This run uses the IHP SG13G2 PDK with a modified .lib file. The gates' delay, capacitance and power values were changed, so the results differ from those of the original IHP SG13G2. The other PDK files (.lef, .gds, wire RC) are unchanged.

**src/rtl/fetch_unit.sv**
```systemverilog
// Fetch unit: program counter sequencing with an IDLE/RUN/HALTED control FSM,
// an 8-entry branch-target table and a saturating retired-instruction counter.
module fetch_unit #(
    parameter int unsigned PC_BITS  = 12,
    parameter int unsigned START_PC = 0,
    parameter int unsigned CNT_BITS = 16
) (
    input  logic                clk,
    input  logic                rst_n,
    input  logic                start,
    input  logic                stall,
    input  logic                halt_req,
    input  logic                branch_taken,
    input  logic [2:0]          branch_idx,
    input  logic                lut_we,
    input  logic [2:0]          lut_addr,
    input  logic [PC_BITS-1:0]  lut_wdata,
    output logic [PC_BITS-1:0]  pc,
    output logic                running,
    output logic                done,
    output logic [CNT_BITS-1:0] icount
);

    localparam int unsigned          TBL_DEPTH  = 8;
    localparam logic [PC_BITS-1:0]  START_ADDR = PC_BITS'(START_PC);
    localparam logic [CNT_BITS-1:0] CNT_MAX    = '1;

    typedef enum logic [1:0] {
        S_IDLE   = 2'd0,
        S_RUN    = 2'd1,
        S_HALTED = 2'd2
    } state_e;

    state_e              state_q, state_d;
    logic [PC_BITS-1:0]  pc_q, pc_d;
    logic [CNT_BITS-1:0] cnt_q, cnt_d;
    logic [CNT_BITS-1:0] cnt_inc;
    logic                running_q, done_q;
    logic [PC_BITS-1:0]  tbl_q [TBL_DEPTH];

    // Counter increment that sticks at all-ones instead of wrapping
    assign cnt_inc = (cnt_q == CNT_MAX) ? cnt_q : cnt_q + CNT_BITS'(1);

    // Next-state, next-pc and next-count selection
    always_comb begin
        state_d = state_q;
        pc_d    = pc_q;
        cnt_d   = cnt_q;
        case (state_q)
            S_IDLE, S_HALTED: begin
                if (start) begin
                    state_d = S_RUN;
                    pc_d    = START_ADDR;
                    cnt_d   = '0;
                end
            end
            S_RUN: begin
                if (!stall) begin
                    cnt_d = cnt_inc;
                    if (halt_req) begin
                        state_d = S_HALTED;
                    end else if (branch_taken) begin
                        pc_d = tbl_q[branch_idx];
                    end else begin
                        pc_d = pc_q + PC_BITS'(1);
                    end
                end
            end
            default: begin
                state_d = S_IDLE;
            end
        endcase
    end

    // Control state, pc, counter and decoded status flags
    always_ff @(posedge clk or negedge rst_n) begin
        if (!rst_n) begin
            state_q   <= S_IDLE;
            pc_q      <= START_ADDR;
            cnt_q     <= '0;
            running_q <= 1'b0;
            done_q    <= 1'b0;
        end else begin
            state_q   <= state_d;
            pc_q      <= pc_d;
            cnt_q     <= cnt_d;
            running_q <= (state_d == S_RUN);
            done_q    <= (state_d == S_HALTED);
        end
    end

    // Branch-target table; a same-edge branch reads the old entry
    always_ff @(posedge clk or negedge rst_n) begin
        if (!rst_n) begin
            for (int unsigned i = 0; i < TBL_DEPTH; i++) begin
                tbl_q[i] <= '0;
            end
        end else if (lut_we) begin
            tbl_q[lut_addr] <= lut_wdata;
        end
    end

    assign pc      = pc_q;
    assign running = running_q;
    assign done    = done_q;
    assign icount  = cnt_q;

endmodule
```
**config.mk**
```make
export PLATFORM = ihp-sg13g2
export DESIGN_NAME = fetch_unit
export DESIGN_NICKNAME = d
export VERILOG_FILES = /design/src/rtl/fetch_unit.sv
export SDC_FILE = /design/constraint.sdc
export NUM_CORES = 1
export LEC_CHECK = 0
export BUFFER_PORTS_ARGS = -buffer_cell sg13g2_buf_2
export CELL_PAD_IN_SITES_DETAIL_PLACEMENT = 1
export CELL_PAD_IN_SITES_GLOBAL_PLACEMENT = 2
export CORE_UTILIZATION = 30
export CTS_BUF_LIST = sg13g2_buf_2
export DETAILED_ROUTE_END_ITERATION = 10
export LIB_FILES = /design/modified/sg13g2_stdcell_typ_1p20V_25C.lib
export PLACE_DENSITY_LB_ADDON = 0.1
export SYNTH_ARGS = -nofsm -noshare
export SYNTH_HDL_FRONTEND = slang
export SYNTH_SLANG_ARGS = --single-unit
export TNS_END_PERCENT = 5
```
**constraint.sdc**
```tcl
create_clock -name clk -period 3.3 [get_ports clk]
set_input_delay 0.495 -clock clk [delete_from_list [all_inputs] [get_ports clk]]
set_output_delay 0.495 -clock clk [all_outputs]
set_load 0.01 [all_outputs]
```
**ihp-sg13g2_excerpts/config.mk**
```make
# Excerpt of ihp-sg13g2/config.mk
# A value set with ?= is a default, which the design's own settings replace.
export DONT_USE_CELLS += \
sg13g2_lgcp_1 \
sg13g2_sighold \
sg13g2_slgcp_1 \
sg13g2_dfrbp_2
export IO_PLACER_V ?= Metal2
export IO_PLACER_H ?= Metal3
export CORE_MARGIN ?= 17.5
export PLACE_DENSITY ?= 0.65
export MIN_ROUTING_LAYER    ?= Metal2
export MAX_ROUTING_LAYER    ?= Metal5
```
**ihp-sg13g2_excerpts/tech.lef**
```lef
# Excerpt of ihp-sg13g2/lef/sg13g2_tech.lef
LAYER Metal1
  TYPE ROUTING ;
  DIRECTION HORIZONTAL ;
  PITCH 0.42 ;
  WIDTH 0.16 ;
END Metal1
LAYER Metal2
  TYPE ROUTING ;
  DIRECTION VERTICAL ;
  PITCH 0.48 ;
  WIDTH 0.20 ;
END Metal2
LAYER Metal3
  TYPE ROUTING ;
  DIRECTION HORIZONTAL ;
  PITCH 0.42 ;
  WIDTH 0.20 ;
END Metal3
LAYER Metal4
  TYPE ROUTING ;
  DIRECTION VERTICAL ;
  PITCH 0.48 ;
  WIDTH 0.20 ;
END Metal4
LAYER Metal5
  TYPE ROUTING ;
  DIRECTION HORIZONTAL ;
  PITCH 0.42 ;
  WIDTH 0.20 ;
END Metal5
# Excerpt of ihp-sg13g2/lef/sg13g2_stdcell.lef
SITE CoreSite
  CLASS CORE ;
  SIZE 0.48 BY 3.78 ;
END CoreSite
```
**ihp-sg13g2_excerpts/setRC.tcl**
```tcl
# Excerpt of ihp-sg13g2/setRC.tcl
# Resistance in kohm and capacitance in pF, per um of wire. Final timing uses extracted values instead.
set_layer_rc -layer Metal2 -resistance 2.53519E-03 -capacitance 1.69121E-04
set_layer_rc -layer Metal3 -resistance 1.54329E-03 -capacitance 1.82832E-04
set_layer_rc -layer Metal4 -resistance 6.31424E-04 -capacitance 1.66454E-04
set_layer_rc -layer Metal5 -resistance 6.84051E-04 -capacitance 8.57431E-05
set_wire_rc -signal -resistance 2.07259E-03 -capacitance 1.73072E-04
set_wire_rc -clock -resistance 2.48603E-03 -capacitance 1.44812E-04
```
**ihp-sg13g2_excerpts/modified/cells.lib**
```liberty
/* modified .lib: these are not the original PDK's values */
/* An excerpt, not the whole library; the values are the modified ones that the flow read. Cells:
   for some kinds of gate, the type with the most total area after synthesis of the first run. It
   also covers part of the worst setup path after layout of the first run. Some of that path's arcs
   have their delay table, with only the index points near the path's slews and loads. Of an arc's
   conditions, only those that set its delay on the path are kept. Further tables are examples, with
   their first few index points only. Other cells, attributes and tables are omitted. */
/* /design/modified/sg13g2_stdcell_typ_1p20V_25C.lib (modified) */
library (sg13g2_stdcell_typ_1p20V_25C) {
  delay_model : table_lookup;
  capacitive_load_unit (1,pf);
  leakage_power_unit : "1pW";
  time_unit : "1ns";
  voltage_unit : "1V";
  nom_voltage : 1.2;
  power_lut_template (POWER_7x7ds1) {
    variable_1 : input_transition_time;
    variable_2 : total_output_net_capacitance;
  }
  lu_table_template (TIMING_DELAY_7x7ds1) {
    variable_1 : input_net_transition;
    variable_2 : total_output_net_capacitance;
  }
  power_lut_template (passive_POWER_7x1ds1) {
    variable_1 : input_transition_time;
  }
  cell (sg13g2_a21oi_1) {
    area : 9.072;
    cell_leakage_power : 53.8042;
    pin (Y) {
      direction : "output";
      function : "!((A1*A2)+B1)";
      max_capacitance : 0.3;
      timing () {
        related_pin : "B1";
        timing_sense : negative_unate;
        timing_type : combinational;
        when : "(A1 * !A2)";
        cell_rise (TIMING_DELAY_7x7ds1) {
          index_1 ("0.0186, 0.0966, 0.174");
          index_2 ("0.001, 0.0234");
          values ( \
            "0.0500045, 0.201007", \
            "0.0807658, 0.240824", \
            "0.099511, 0.278797" \
          );
        }
      }
    }
    pin (A1) {
      direction : "input";
      capacitance : 0.00274267;
    }
    pin (A2) {
      direction : "input";
      capacitance : 0.00277504;
    }
    pin (B1) {
      direction : "input";
      capacitance : 0.00261924;
    }
  }
  cell (sg13g2_and2_1) {
    area : 9.072;
    cell_leakage_power : 55.044;
    pin (X) {
      direction : "output";
      function : "(A*B)";
      max_capacitance : 0.3;
      timing () {
        related_pin : "A";
        timing_sense : positive_unate;
        timing_type : combinational;
        cell_rise (TIMING_DELAY_7x7ds1) {
          index_1 ("0.0186, 0.0966");
          index_2 ("0.001, 0.0234");
          values ( \
            "0.0729272, 0.14859", \
            "0.108336, 0.18507" \
          );
        }
      }
    }
    pin (A) {
      direction : "input";
      capacitance : 0.00284767;
    }
    pin (B) {
      direction : "input";
      capacitance : 0.00284045;
    }
  }
  cell (sg13g2_buf_1) {
    area : 7.2576;
    cell_leakage_power : 47.4363;
    pin (X) {
      direction : "output";
      function : "A";
      max_capacitance : 0.3;
      timing () {
        related_pin : "A";
        timing_sense : positive_unate;
        timing_type : combinational;
        cell_rise (TIMING_DELAY_7x7ds1) {
          index_1 ("0.0186, 0.0966, 0.174, 0.3294");
          index_2 ("0.0648, 0.108, 0.18");
          values ( \
            "0.193888, 0.294814, 0.463023", \
            "0.22234, 0.32342, 0.491548", \
            "0.240474, 0.34142, 0.509802", \
            "0.266949, 0.367776, 0.535996" \
          );
        }
      }
    }
    pin (A) {
      direction : "input";
      capacitance : 0.00237656;
    }
  }
  cell (sg13g2_dfrbpq_1) {
    area : 48.9888;
    cell_leakage_power : 229.732;
    pin (Q) {
      direction : "output";
      function : "IQ";
      max_capacitance : 0.3;
      timing () {
        related_pin : "CLK";
        timing_sense : non_unate;
        timing_type : rising_edge;
        cell_rise (TIMING_DELAY_7x7ds1) {
          index_1 ("0.0186, 0.0966, 0.174");
          index_2 ("0.001, 0.0234");
          values ( \
            "0.148496, 0.210478", \
            "0.184189, 0.246717", \
            "0.208574, 0.270987" \
          );
        }
      }
    }
    pin (CLK) {
      direction : "input";
      capacitance : 0.00224344;
      internal_power () {
        rise_power (passive_POWER_7x1ds1) {
          index_1 ("0.0186, 0.0966, 0.174");
          values ( \
            "0.010384, 0.0100209, 0.0100457" \
          );
        }
      }
    }
    pin (D) {
      direction : "input";
      capacitance : 0.00114989;
    }
    pin (RESET_B) {
      direction : "input";
      capacitance : 0.00412019;
    }
    ff (IQ,IQN) {
      clear : "RESET_B'";
      clocked_on : "CLK";
      next_state : "D";
    }
  }
  cell (sg13g2_inv_1) {
    area : 5.4432;
    cell_leakage_power : 32.7617;
    pin (Y) {
      direction : "output";
      function : "!(A)";
      max_capacitance : 0.3;
      timing () {
        related_pin : "A";
        timing_sense : negative_unate;
        timing_type : combinational;
        cell_rise (TIMING_DELAY_7x7ds1) {
          index_1 ("0.0186, 0.0966");
          index_2 ("0.001, 0.0234");
          values ( \
            "0.0275567, 0.113762", \
            "0.0533768, 0.170688" \
          );
        }
      }
    }
    pin (A) {
      direction : "input";
      capacitance : 0.0031542;
    }
  }
  cell (sg13g2_mux2_1) {
    area : 18.144;
    cell_leakage_power : 174.901;
    pin (X) {
      direction : "output";
      function : "(!S*A0)+(S*A1)";
      max_capacitance : 0.3;
      internal_power () {
        related_pin : "S";
        rise_power (POWER_7x7ds1) {
          index_1 ("0.0186, 0.0966");
          index_2 ("0.001, 0.0234, 0.039");
          values ( \
            "0.00780602, 0.00813334, 0.00815699", \
            "0.00772747, 0.00803819, 0.00808841" \
          );
        }
      }
    }
    pin (A0) {
      direction : "input";
      capacitance : 0.00269713;
    }
    pin (A1) {
      direction : "input";
      capacitance : 0.00279807;
    }
    pin (S) {
      direction : "input";
      capacitance : 0.0048988;
    }
  }
  cell (sg13g2_mux4_1) {
    area : 38.1024;
    pin (X) {
      direction : "output";
      function : "(A0*(!S0*!S1))+(A1*(S0*!S1))+(A2*(!S0*S1))+(A3*(S0*S1))";
      max_capacitance : 0.3;
      timing () {
        related_pin : "S0";
        timing_sense : negative_unate;
        timing_type : combinational;
        when : "(A2 * !A3 * S1)";
        cell_fall (TIMING_DELAY_7x7ds1) {
          index_1 ("0.174, 0.3294, 0.6408");
          index_2 ("0.001, 0.0234, 0.039");
          values ( \
            "0.257088, 0.336996, 0.376493", \
            "0.29388, 0.373598, 0.412935", \
            "0.348845, 0.428829, 0.468035" \
          );
        }
      }
    }
    pin (A0) {
      direction : "input";
      capacitance : 0.00269893;
    }
    pin (A1) {
      direction : "input";
      capacitance : 0.00267695;
    }
    pin (A2) {
      direction : "input";
      capacitance : 0.00269762;
    }
    pin (A3) {
      direction : "input";
      capacitance : 0.00275753;
    }
    pin (S0) {
      direction : "input";
      capacitance : 0.00800132;
    }
    pin (S1) {
      direction : "input";
      capacitance : 0.00486751;
    }
  }
  cell (sg13g2_nand3_1) {
    area : 9.072;
    cell_leakage_power : 54.9264;
    pin (Y) {
      direction : "output";
      function : "!(A*B*C)";
      max_capacitance : 0.3;
      timing () {
        related_pin : "A";
        timing_sense : negative_unate;
        timing_type : combinational;
        cell_rise (TIMING_DELAY_7x7ds1) {
          index_1 ("0.0186, 0.0966");
          index_2 ("0.001, 0.0234, 0.039");
          values ( \
            "0.0230567, 0.0804485, 0.119363", \
            "0.0443648, 0.119131, 0.159297" \
          );
        }
      }
    }
    pin (A) {
      direction : "input";
      capacitance : 0.002563;
    }
    pin (B) {
      direction : "input";
      capacitance : 0.00267845;
    }
    pin (C) {
      direction : "input";
      capacitance : 0.00265146;
    }
  }
  cell (sg13g2_nor2b_1) {
    area : 9.072;
    cell_leakage_power : 62.5238;
    pin (Y) {
      direction : "output";
      function : "!(A+!B_N)";
      max_capacitance : 0.3;
      timing () {
        related_pin : "B_N";
        timing_sense : positive_unate;
        timing_type : combinational;
        cell_fall (TIMING_DELAY_7x7ds1) {
          index_1 ("0.0186, 0.0966");
          index_2 ("0.001, 0.0234");
          values ( \
            "0.0536251, 0.102756", \
            "0.0840147, 0.13422" \
          );
        }
      }
    }
    pin (A) {
      direction : "input";
      capacitance : 0.00312812;
    }
    pin (B_N) {
      direction : "input";
      capacitance : 0.00242455;
    }
  }
  cell (sg13g2_o21ai_1) {
    area : 9.072;
    cell_leakage_power : 67.1192;
    pin (Y) {
      direction : "output";
      function : "!((A1+A2)*B1)";
      max_capacitance : 0.3;
      timing () {
        related_pin : "A2";
        timing_sense : negative_unate;
        timing_type : combinational;
        cell_fall (TIMING_DELAY_7x7ds1) {
          index_1 ("0.0186, 0.0966");
          index_2 ("0.001, 0.0234");
          values ( \
            "0.0290986, 0.098918", \
            "0.0462985, 0.124868" \
          );
        }
      }
      internal_power () {
        related_pin : "B1";
        rise_power (POWER_7x7ds1) {
          index_1 ("0.0186, 0.0966, 0.174");
          index_2 ("0.001, 0.0234, 0.039");
          values ( \
            "0.00115651, 0.00150723, 0.00150202", \
            "0.00105178, 0.00134604, 0.00137266", \
            "0.00115304, 0.00124726, 0.00134038" \
          );
        }
      }
    }
    pin (A1) {
      direction : "input";
      capacitance : 0.00320297;
    }
    pin (A2) {
      direction : "input";
      capacitance : 0.00317357;
    }
    pin (B1) {
      direction : "input";
      capacitance : 0.00304915;
    }
  }
  cell (sg13g2_or3_1) {
    area : 12.7008;
    cell_leakage_power : 59.7423;
    pin (X) {
      direction : "output";
      function : "(A+B+C)";
      max_capacitance : 0.3;
      timing () {
        related_pin : "A";
        timing_sense : positive_unate;
        timing_type : combinational;
        cell_rise (TIMING_DELAY_7x7ds1) {
          index_1 ("0.0186, 0.0966");
          index_2 ("0.001, 0.0234, 0.039");
          values ( \
            "0.0677842, 0.138807, 0.184702", \
            "0.110714, 0.182151, 0.228004" \
          );
        }
      }
    }
    pin (A) {
      direction : "input";
      capacitance : 0.00259423;
    }
    pin (B) {
      direction : "input";
      capacitance : 0.00252763;
    }
    pin (C) {
      direction : "input";
      capacitance : 0.00240308;
    }
  }
}
```
# results with the modified .lib
* Word level (Yosys, flattened, before mapping) *
Index checks and enable logic that the tools add are counted.

word-level totals
  register bits after elaboration = 128
  input port bits = 25
  output and inout port bits = 30
  word-level logic and storage cells = 54

cells by class
  add/subtract/negate cells = 2
  $lt $le $gt $ge = 3
  equality and inequality tests = 9
  mux-type cells = 19
  bitwise operators = 2
  reduce and logical (&&, ||, !) cells = 6

operator list
  kind                                                                           number
  96-bit bitwise mux                                                             1
  12-bit two-way mux                                                             7
  16-bit two-way mux                                                             3
  12-bit binary-select mux with 3-bit select                                     1
  12-bit demux with 3-bit select                                                 1
  16-bit one-hot mux with 2 select lines                                         1
  12-bit one-hot mux with 2 select lines                                         1
  16-bit by 1-bit adder with 16-bit output (second input constant)               1
  16-bit equality test (second input constant)                                   1
  12-bit by 1-bit adder with 12-bit output (second input constant)               1
  4-bit >= comparator (second input constant)                                    2
  2-bit inequality test (second input constant)                                  4
  3-bit inverter with 4-bit output                                               2
  4-bit AND reduction                                                            2
  2-bit two-way mux                                                              3
  2-bit by 1-bit equality test with 1-bit output (second input constant)         2
  2-bit equality test (second input constant)                                    2
  4-bit by 1-bit less-than comparator with 1-bit output (second input constant)  1
  2-bit one-hot mux with 2 select lines                                          1
  2-bit zero test                                                                1
  2-bit nonzero test                                                             1
  2-bit OR reduction                                                             1
  1-bit logical AND                                                              1

* Longest topological paths before layout *
Gate-level depths: netlist of the first run.

  depth after elaboration = 8
  gate-level depth with buffers = 8
  depth with buffers taken out = 5

* Worst setup path after synthesis of the first run *
No wires, ideal clock.

  path kind = input-to-reg
  start point = input branch_idx[2]
  end point = register pc_q[0], in the netlist pc[0]
  setup time = 0.114 ns
  data arrival time = 1.249 ns
  required time = 3.186 ns
  setup slack = 1.937 ns
  stages on the path = 5
  path buffers = 2
  cell sequence = buf_2 buf_1 mux4_1 a21oi_1 o21ai_1

between the ends
  word-level cells in the longest chain between the ends = 8

ends and longest elaborated chain
  item                                                    line  source
  from (decl)                                             14    input logic [2:0] branch_idx,
  3-bit inverter with 4-bit output (not written as such)  63    pc_d = tbl_q[branch_idx];
  12-bit binary-select mux with 3-bit select              63
  12-bit two-way mux (not written as such) (2 in series)  63
  12-bit two-way mux                                      62    end else if (branch_taken) begin
  12-bit two-way mux                                      60    if (halt_req) begin
  12-bit two-way mux                                      58    if (!stall) begin
  12-bit one-hot mux with 2 select lines                  49    case (state_q)
  to (signal assigned)                                    85    pc_q <= pc_d;
  to (decl)                                               35    logic [PC_BITS-1:0] pc_q, pc_d;

Every way passes these cells. The select of a mux whose other input is x is not followed.
A chain may end at the register's enable or synchronous reset.

* Worst setup path in the final report of the first run *
  start point = input branch_idx[2]
  end point = register pc_q[7], in the netlist pc[7]

Same word-level chain as after synthesis.

* Use of the excerpt's cells after synthesis of the first run *
instances and area
  cell                           number  area of all instances (um2)
  dfrbpq_1                       126     6172.6
  mux2_1                         102     1850.7
  mux4_1                         24      914.5
  o21ai_1                        38      344.7
  buf_1                          41      297.6
  a21oi_1                        23      208.7
  nand3_1                        19      172.4
  nor2b_1                        15      136.1
  and2_1                         8       72.6
  or3_1                          4       50.8
  inv_1                          8       43.5
  types not in the excerpt (19)  88      901.6
  total                          496     11165.6

* Worst setup path after layout of the first run, arc by arc *
Extracted parasitics: loads include the wires, and delays are computed at the effective capacitance, not at the whole load.

launch
  path kind = input-to-reg
  arrival at the input port = 0.4950 ns

arcs
  cell     pins      edge in and out  wire delay to the input (ns)  slew at the input (ns)  output load (pF)  arc delay (ns)
  buf_2    A -> X    rise -> rise     0.0001                        0.0002                  0.0267            0.0723
  buf_1    A -> X    rise -> rise     0.0006                        0.0532                  0.0922            0.2690
  buf_1    A -> X    rise -> rise     0.0032                        0.3175                  0.0719            0.2806
  mux4_1   S0 -> X   rise -> fall     0.0017                        0.2493                  0.0033            0.2832
  nor2b_1  B_N -> Y  fall -> fall     0.0000                        0.0423                  0.0045            0.0706
  a21oi_1  B1 -> Y   fall -> rise     0.0000                        0.0519                  0.0056            0.0950
  o21ai_1  A2 -> Y   rise -> fall     0.0001                        0.0874                  0.0016            0.0463

end of the path
  data arrival time = 1.6179 ns
  required time = 3.5366 ns
  setup slack = 1.9187 ns

# results with the modified .lib
==> impl_metrics.yaml, run 1 <==
floorplan:
  chipHeight_um: 227.9
  die_area_um2: 51950
  num_rows: 50
  core_um2: 36380
  io_pins: 55
  nWellTaps: 0
  die_x_um: 227.9
  initial_core_util_pct: 30.69
grt:
  first_global_vias: 4733
  grt_usage_pct: 6.140
  antenna_found_initial: 0
  grt_overflow: 0
  grt_first_pass_wirelength_mm: 35.52
  grt_max_degree: 17
layout:
  antenna_cells: 0
  syn2layout_area_growth_pct: 7.621
  drive_above_1_share_pct: 18.89
  final_nets: 618
  final_cells: 593
clock_tree:
  clockBufferDepth: 3
  numCtsBuffers: 49
  cts_tree: "done"
  clk_pin_slew_worst_paths_ns: 0.04
  root_buffer: "buf_2"
  clk_latency_ns: 0.35
  clkSinkCount: 126
  cts_htree_levels: 5
  cts_setup_buffers: 0
  cts_resized: 0
  ctsHoldBuffers: 0
setup_path:
  cp-end-kind: "flop"
  criticalPathCategory: "input pin to flop"
  critPathTopFamily: "buffers and inverters"
  worst_setup_path_start_kind: "input pin"
  cp_num_buf_inv: 3
  rrSetupSlack_ns: 1.98
  cp_slowest_cell: "buf_1"
  cpPeakStageDelay_ns: 0.28
  required_ns: 3.54
  cp.arrival_ns: 1.62
  critPathMostFrequentCell: "buf_1"
  cp_max_fo: 8
  path_cells: "buf_2 -> buf_1 -> buf_1 -> mux4_1 -> nor2b_1 -> a21oi_1 -> o21ai_1"
sta:
  tightest_slew_ns: 0.5381
  report.final.slew_viol_count: 0
  drv_fanout: 1
  setup_viol: 0
  layout_setup_ws_ns: 1.919
  hold_violations: 0
  setup-tns-final_ns: 0
  period_share_pct: 41.86
  period_minus_slack_ns: 1.381
  finClkSkew_ns: 0.01192
  rsz0062_at_grt: "false"
  slew_headroom_pct: 78.54
  fmax_ghz: 0.7240
yosys:
  synthFlopType: "dfrbpq_1"
  yosysSeqAreaShare_pct: 55.28
  synth_top_area_share_pct: 55.28
  yosysUniqueCellTypes: 30
  synth_top_area_cell: "dfrbpq_1"
  avgSynthCellArea_um2: 22.51
  syn_area_um2: 11170
  synth_area_leaders: "dfrbpq_1 (55%), mux2_1 (17%), mux4_1 (8.2%)"
  synth_seq_cells: 126
  synth.net_count: 521
  ys_warn_count: 1
  syn_inst: 496
placed_design:
  port_buffers: 54
  placed_cells: 542
  dp_hpwl_mm: 17.24
  gp_congestion: 0.4741
  dp_slack_ns: 1.527
worst_hold_path:
  hold_path.class: "flop to flop"
power:
  seq_power_share_pct: 70.9
  irDropWorstVdd_mv: 1.568
  power.density_nw_per_um2: 287.7
  switching_share_pct: 22.01
  p_sw_w: 0.0007607
  comb_power_share_pct: 14.0
  p_leak_nw: 634.6
  intPower_w: 0.002695
  clkPwrFrac_pct: 15.0
flow_run:
  maxCapViolCount: 0
drt:
  num_vias: 4193
  wl_metal3_mm: 11.55
  drt_iter0_drc: 134
  viasPerCell: 7.071
  metal2_length_mm: 11.90
  post_drt_wl_per_cell_um: 39.74
  drtAntennaViolNets: 0
  wl_mm: 23.57
  drt_drc_violations_left: 0
  dr.pass1.iters: 4
  wl_metal4_um: 117
run_status:
  status: "finished, violations left"
  violations: "fanout limit"
[per-stage QoR]
step / area (um2) / total power (W) / hold slack, ns / utilization, %
after floorplan: 11170 / 0.002764 / 0.2748 / -
after global routing: 12020 / 0.003635 / 0.2334 / 33.03
after detailed placement: 11550 / 0.002969 / 0.2719 / 31.76
after global placement: 11550 / 0.002963 / 0.2679 / 31.76
after CTS: 12020 / 0.003487 / 0.2569 / 33.03
final: 12020 / 0.003457 / 0.2777 / 33.03
[state kept, by name (all words and copies together), names as in the netlist]
| register | flops |
|---|---|
| done | 1 |
| icount | 16 |
| state_q | 1 |
| pc | 12 |
| tbl_q | 96 |
[path summary, 6_finish.rpt]
kind                                             start                endpoint  cells past startpoint
worst min register to register  icount[10]$_DFFE_PN0P_  icount[10]$_DFFE_PN0P_                      1
worst min-delay path            icount[10]$_DFFE_PN0P_  icount[10]$_DFFE_PN0P_                      1
worst max register to register  icount[11]$_DFFE_PN0P_   icount[0]$_DFFE_PN0P_                      4
max in group asynchronous                        rst_n          done$_DFF_PN0_                      5
min in group asynchronous                        rst_n   tbl_q[93]$_DFFE_PN0P_                      1
worst max-delay path                     branch_idx[2]       pc[7]$_DFFE_PN0P_                      7
[placed cells by master (no fill, tap or decap)]
cell type / synthesis / final
a21o_1: 3 / 3
nand2b_1: 6 / 6
and3_1: 2 / 2
mux2_1: 102 / 102
a221oi_1: 1 / 1
and4_2: 1 / 1
a21oi_1: 23 / 23
dfrbpq_1: 126 / 126
nor3_2: 2 / 2
nand3b_1: 2 / 2
and2_1: 8 / 8
or3_1: 4 / 4
buf_2: 6 / 105
nand3_1: 19 / 19
a22oi_1: 5 / 5
inv_1: 8 / 8
mux4_1: 24 / 24
o21ai_1: 38 / 38
nand4_1: 10 / 10
nand2_1: 15 / 15
nor2_1: 15 / 15
nor3_1: 4 / 4
nor2b_1: 15 / 15
and3_2: 2 / 2
and4_1: 5 / 5
nor4_1: 2 / 2
buf_1: 41 / 41
a21oi_2: 2 / 2
or2_1: 3 / 3
[worst register-to-register path, stage delays in order (launching register included)]
cell and delay (ns):
dfrbpq_1 0.24, and4_1 0.28, nand4_1 0.18, o21ai_1 0.32
mux2_1 0.18
[cell usage after synthesis (all sizes together), types with 8 or more instances]
cell / instances
dfrbpq: 126
a21oi: 25
inv: 8
nand3: 19
buf: 49
mux4: 24
mux2: 102
nand4: 10
and2: 8
nand2: 15
nor2b: 15
nor2: 15
o21ai: 38
[cell type report]
class | count | area (um2)
Fill cell | 2444 | 24360
Timing Repair Buffer | 95 | 787.5
Multi-Input combinational cell | 313 | 4551
Sequential cell | 126 | 6173
Inverter | 8 | 43.55
Clock buffer | 51 | 462.7
[power groups by stage]
stage	clock network, W	registers (W)	logic, W
2_1_floorplan	0	0.00242	0.000343
3_3_place_gp	0	0.00248	0.000487
3_5_place_dp	0	0.00247	0.000495
4_1_cts	0.000534	0.00246	0.000498
5_1_grt	0.000610	0.00248	0.000548
6_report	0.000520	0.00245	0.000485
[logic make-up (layout without fill, tap and decap cells)]
logic type	count (synthesis)	count (layout)	share of synthesized area [%]
flops	126	126	55.28
simple gates	115	115	9.815
buf+inv	57	154	3.965
mux	126	126	24.76
compound gates	72	72	6.173
[routing by layer]
layer | GRT usage, % | part of all wire [%] | vias up
Metal1 | - | - | 2114
Metal2 | 13.95 | 50 | 2062
Metal3 | 10.86 | 49 | 17
Metal4 | 0 | 0.50 | 0
Metal5 | 0 | 0 | -
Power figures use the tool's default switching activity.
==> run 2, diff against run 1 <==
==> constraint.sdc (replaced) <==
create_clock -name clk -period 1.2 [get_ports clk]
set_input_delay 0.18 -clock clk [delete_from_list [all_inputs] [get_ports clk]]
set_output_delay 0.18 -clock clk [all_outputs]
set_load 0.01 [all_outputs]
# results with the modified .lib
==> impl_metrics.yaml, run 2 (synthesis gave the netlist of run 1 again) <==
run_status:
  status: "finished, violations left"
  violations: "fanout limit"
sta:
  tightest_slew_ns: 0.2273
  rsz0062_at_grt: "true"
  fmax_ghz: 0.8777
  slew_headroom_pct: 90.93
  setup_viol: 0
  period_minus_slack_ns: 1.139
  report.final.slew_viol_count: 0
  hold_violations: 0
  finClkSkew_ns: 0.01128
  drv_fanout: 1
  setup-tns-final_ns: 0
  period_share_pct: 94.95
clock_tree:
  cts_htree_levels: 5
  cts_setup_buffers: 0
  clk_latency_ns: 0.35
  clk_pin_slew_worst_paths_ns: 0.04
  clkSinkCount: 126
  clockBufferDepth: 3
  root_buffer: "buf_2"
  cts_tree: "done"
  numCtsBuffers: 49
setup_path:
  path_cells: "and4_2 -> and4_1 -> nand3_1 -> or3_1 -> a21oi_2"
  critPathTopFamily: "simple AND/OR/NAND/NOR gates"
  criticalPathCategory: "flop to flop"
  worst_setup_path_start_kind: "flop"
  rr_worst_depth: 5
  crit_cells: 5
  cp-end-kind: "flop"
  cpPeakStageDelay_ns: 0.24
  cp_max_fo: 4
  cp_num_buf_inv: 0
  r2r_start: "icount[3]$_DFFE_PN0P_"
  rrSetupSlack_ns: 0.06
  cp.arrival_ns: 1.37
  required_ns: 1.43
  cp_slowest_cell: "and4_1"
  r2r-end: "icount[15]$_DFFE_PN0P_"
drt:
  post_drt_wl_per_cell_um: 36.69
  num_vias: 4382
  drt_drc_violations_left: 0
  viasPerCell: 6.773
  drtAntennaViolNets: 0
  drt_iter0_drc: 153
  dr.pass1.iters: 5
  wl_mm: 23.74
floorplan:
  nWellTaps: 0
  initial_core_util_pct: 30.69
  die_area_um2: 51950
  chipHeight_um: 227.9
  core_um2: 36380
  num_rows: 50
  die_x_um: 227.9
  io_pins: 55
power:
  p_leak_nw: 621.8
  irDropWorstVdd_mv: 4.408
  total_power_w: 0.009577
  power.density_nw_per_um2: 761.7
layout:
  final_nets: 672
  syn2layout_area_growth_pct: 12.61
  multiInputGateArea_um2: 4552
  fillCellCount: 2466
  drive_above_1_share_pct: 20.40
  largest_register_ffs: 96
  sequential_cell_area_um2: 6176
  antenna_cells: 0
  regMostFlops: "tbl_q"
  mostFrequentLayoutCells: "dfrbpq_1 (124), buf_2 (114), mux2_1 (102), buf_1 (73), o21ai_1 (38)"
  final_common_cell: "dfrbpq_1"
  final_cells: 647
  design_area_um2: 12570
worst_hold_path:
  min_to: "tbl_q[31]$_DFFE_PN0P_"
  hold_path.class: "input pin to flop"
  hp-start: "lut_wdata[7]"
  holdPathStages: 2
placed_design:
  dpl_cell_area_um2: 12010
  dp_hpwl_mm: 17.70
  port_buffers: 54
  gp_congestion: 0.4692
  placed_cells: 590
grt:
  grt_max_degree: 17
  antenna_found_initial: 0
  grt_first_pass_wirelength_mm: 36.67
  grt_overflow: 0
  first_global_vias: 5039
  grt_usage_pct: 6.300
flow_run:
  maxCapViolCount: 0
## run 2: how the worst max path moves through the flow
| stage | from | to | slack [ns] |
|---|---|---|---|
| after floorplan | icount[8]$_DFFE_PN0P_ | icount[15]$_DFFE_PN0P_ | 0.03 |
| after detailed placement | icount[10]$_DFFE_PN0P_ | icount[15]$_DFFE_PN0P_ | 0.06 |
| after global routing | done$_DFF_PN0_ | pc[9]$_DFFE_PN0P_ | -0.01 |
| final | icount[3]$_DFFE_PN0P_ | icount[15]$_DFFE_PN0P_ | 0.06 |
| after global placement | halt_req | pc[2]$_DFFE_PN0P_ | 0.07 |
| after CTS | icount[10]$_DFFE_PN0P_ | icount[15]$_DFFE_PN0P_ | 0.05 |
## run 2: layout make-up
type	instances	share of cell area [%]
Clock buffer	51	3.680
Multi-Input combinational cell	313	36.20
Sequential cell	126	49.12
Inverter	8	0.3608
Timing Repair Buffer	149	10.63
## run 2: power breakdown
group	internal, W	switching (W)
Combinational	0.000691	0.000799
Sequential	0.00634	0.000316
Clock	0.000431	0.000994
## run 2: layer usage
metal   wire, um  track usage [%]  share of wire [%]  vias to the layer above
Metal2     11860            14.20                 50                     2135
Metal1         -                -                  -                     2227
Metal3     11740            11.23                 49                       18
Metal4        91                0               0.38                        2
Metal5        45                0               0.19                        -
## run 2: metrics by stage
step	hold slack (ns)	util [%]	setup slack, ns
6_report	0.05471	34.56	0.06065
5_1_grt	0.003449	34.56	-0.01463
4_1_cts	0.01824	34.41	0.04669
3_5_place_dp	0.2719	33.00	0.05732
3_3_place_gp	0.2631	33.00	0.07353
2_1_floorplan	0.2452	-	0.03267
## run 2: repair_timing
action / CTS / global route
hold buffers: 3 / 3
hold endpoints to repair: 2 / 3
endpoints found under the setup margin: 0 / 4
resized for setup: 0 / 4
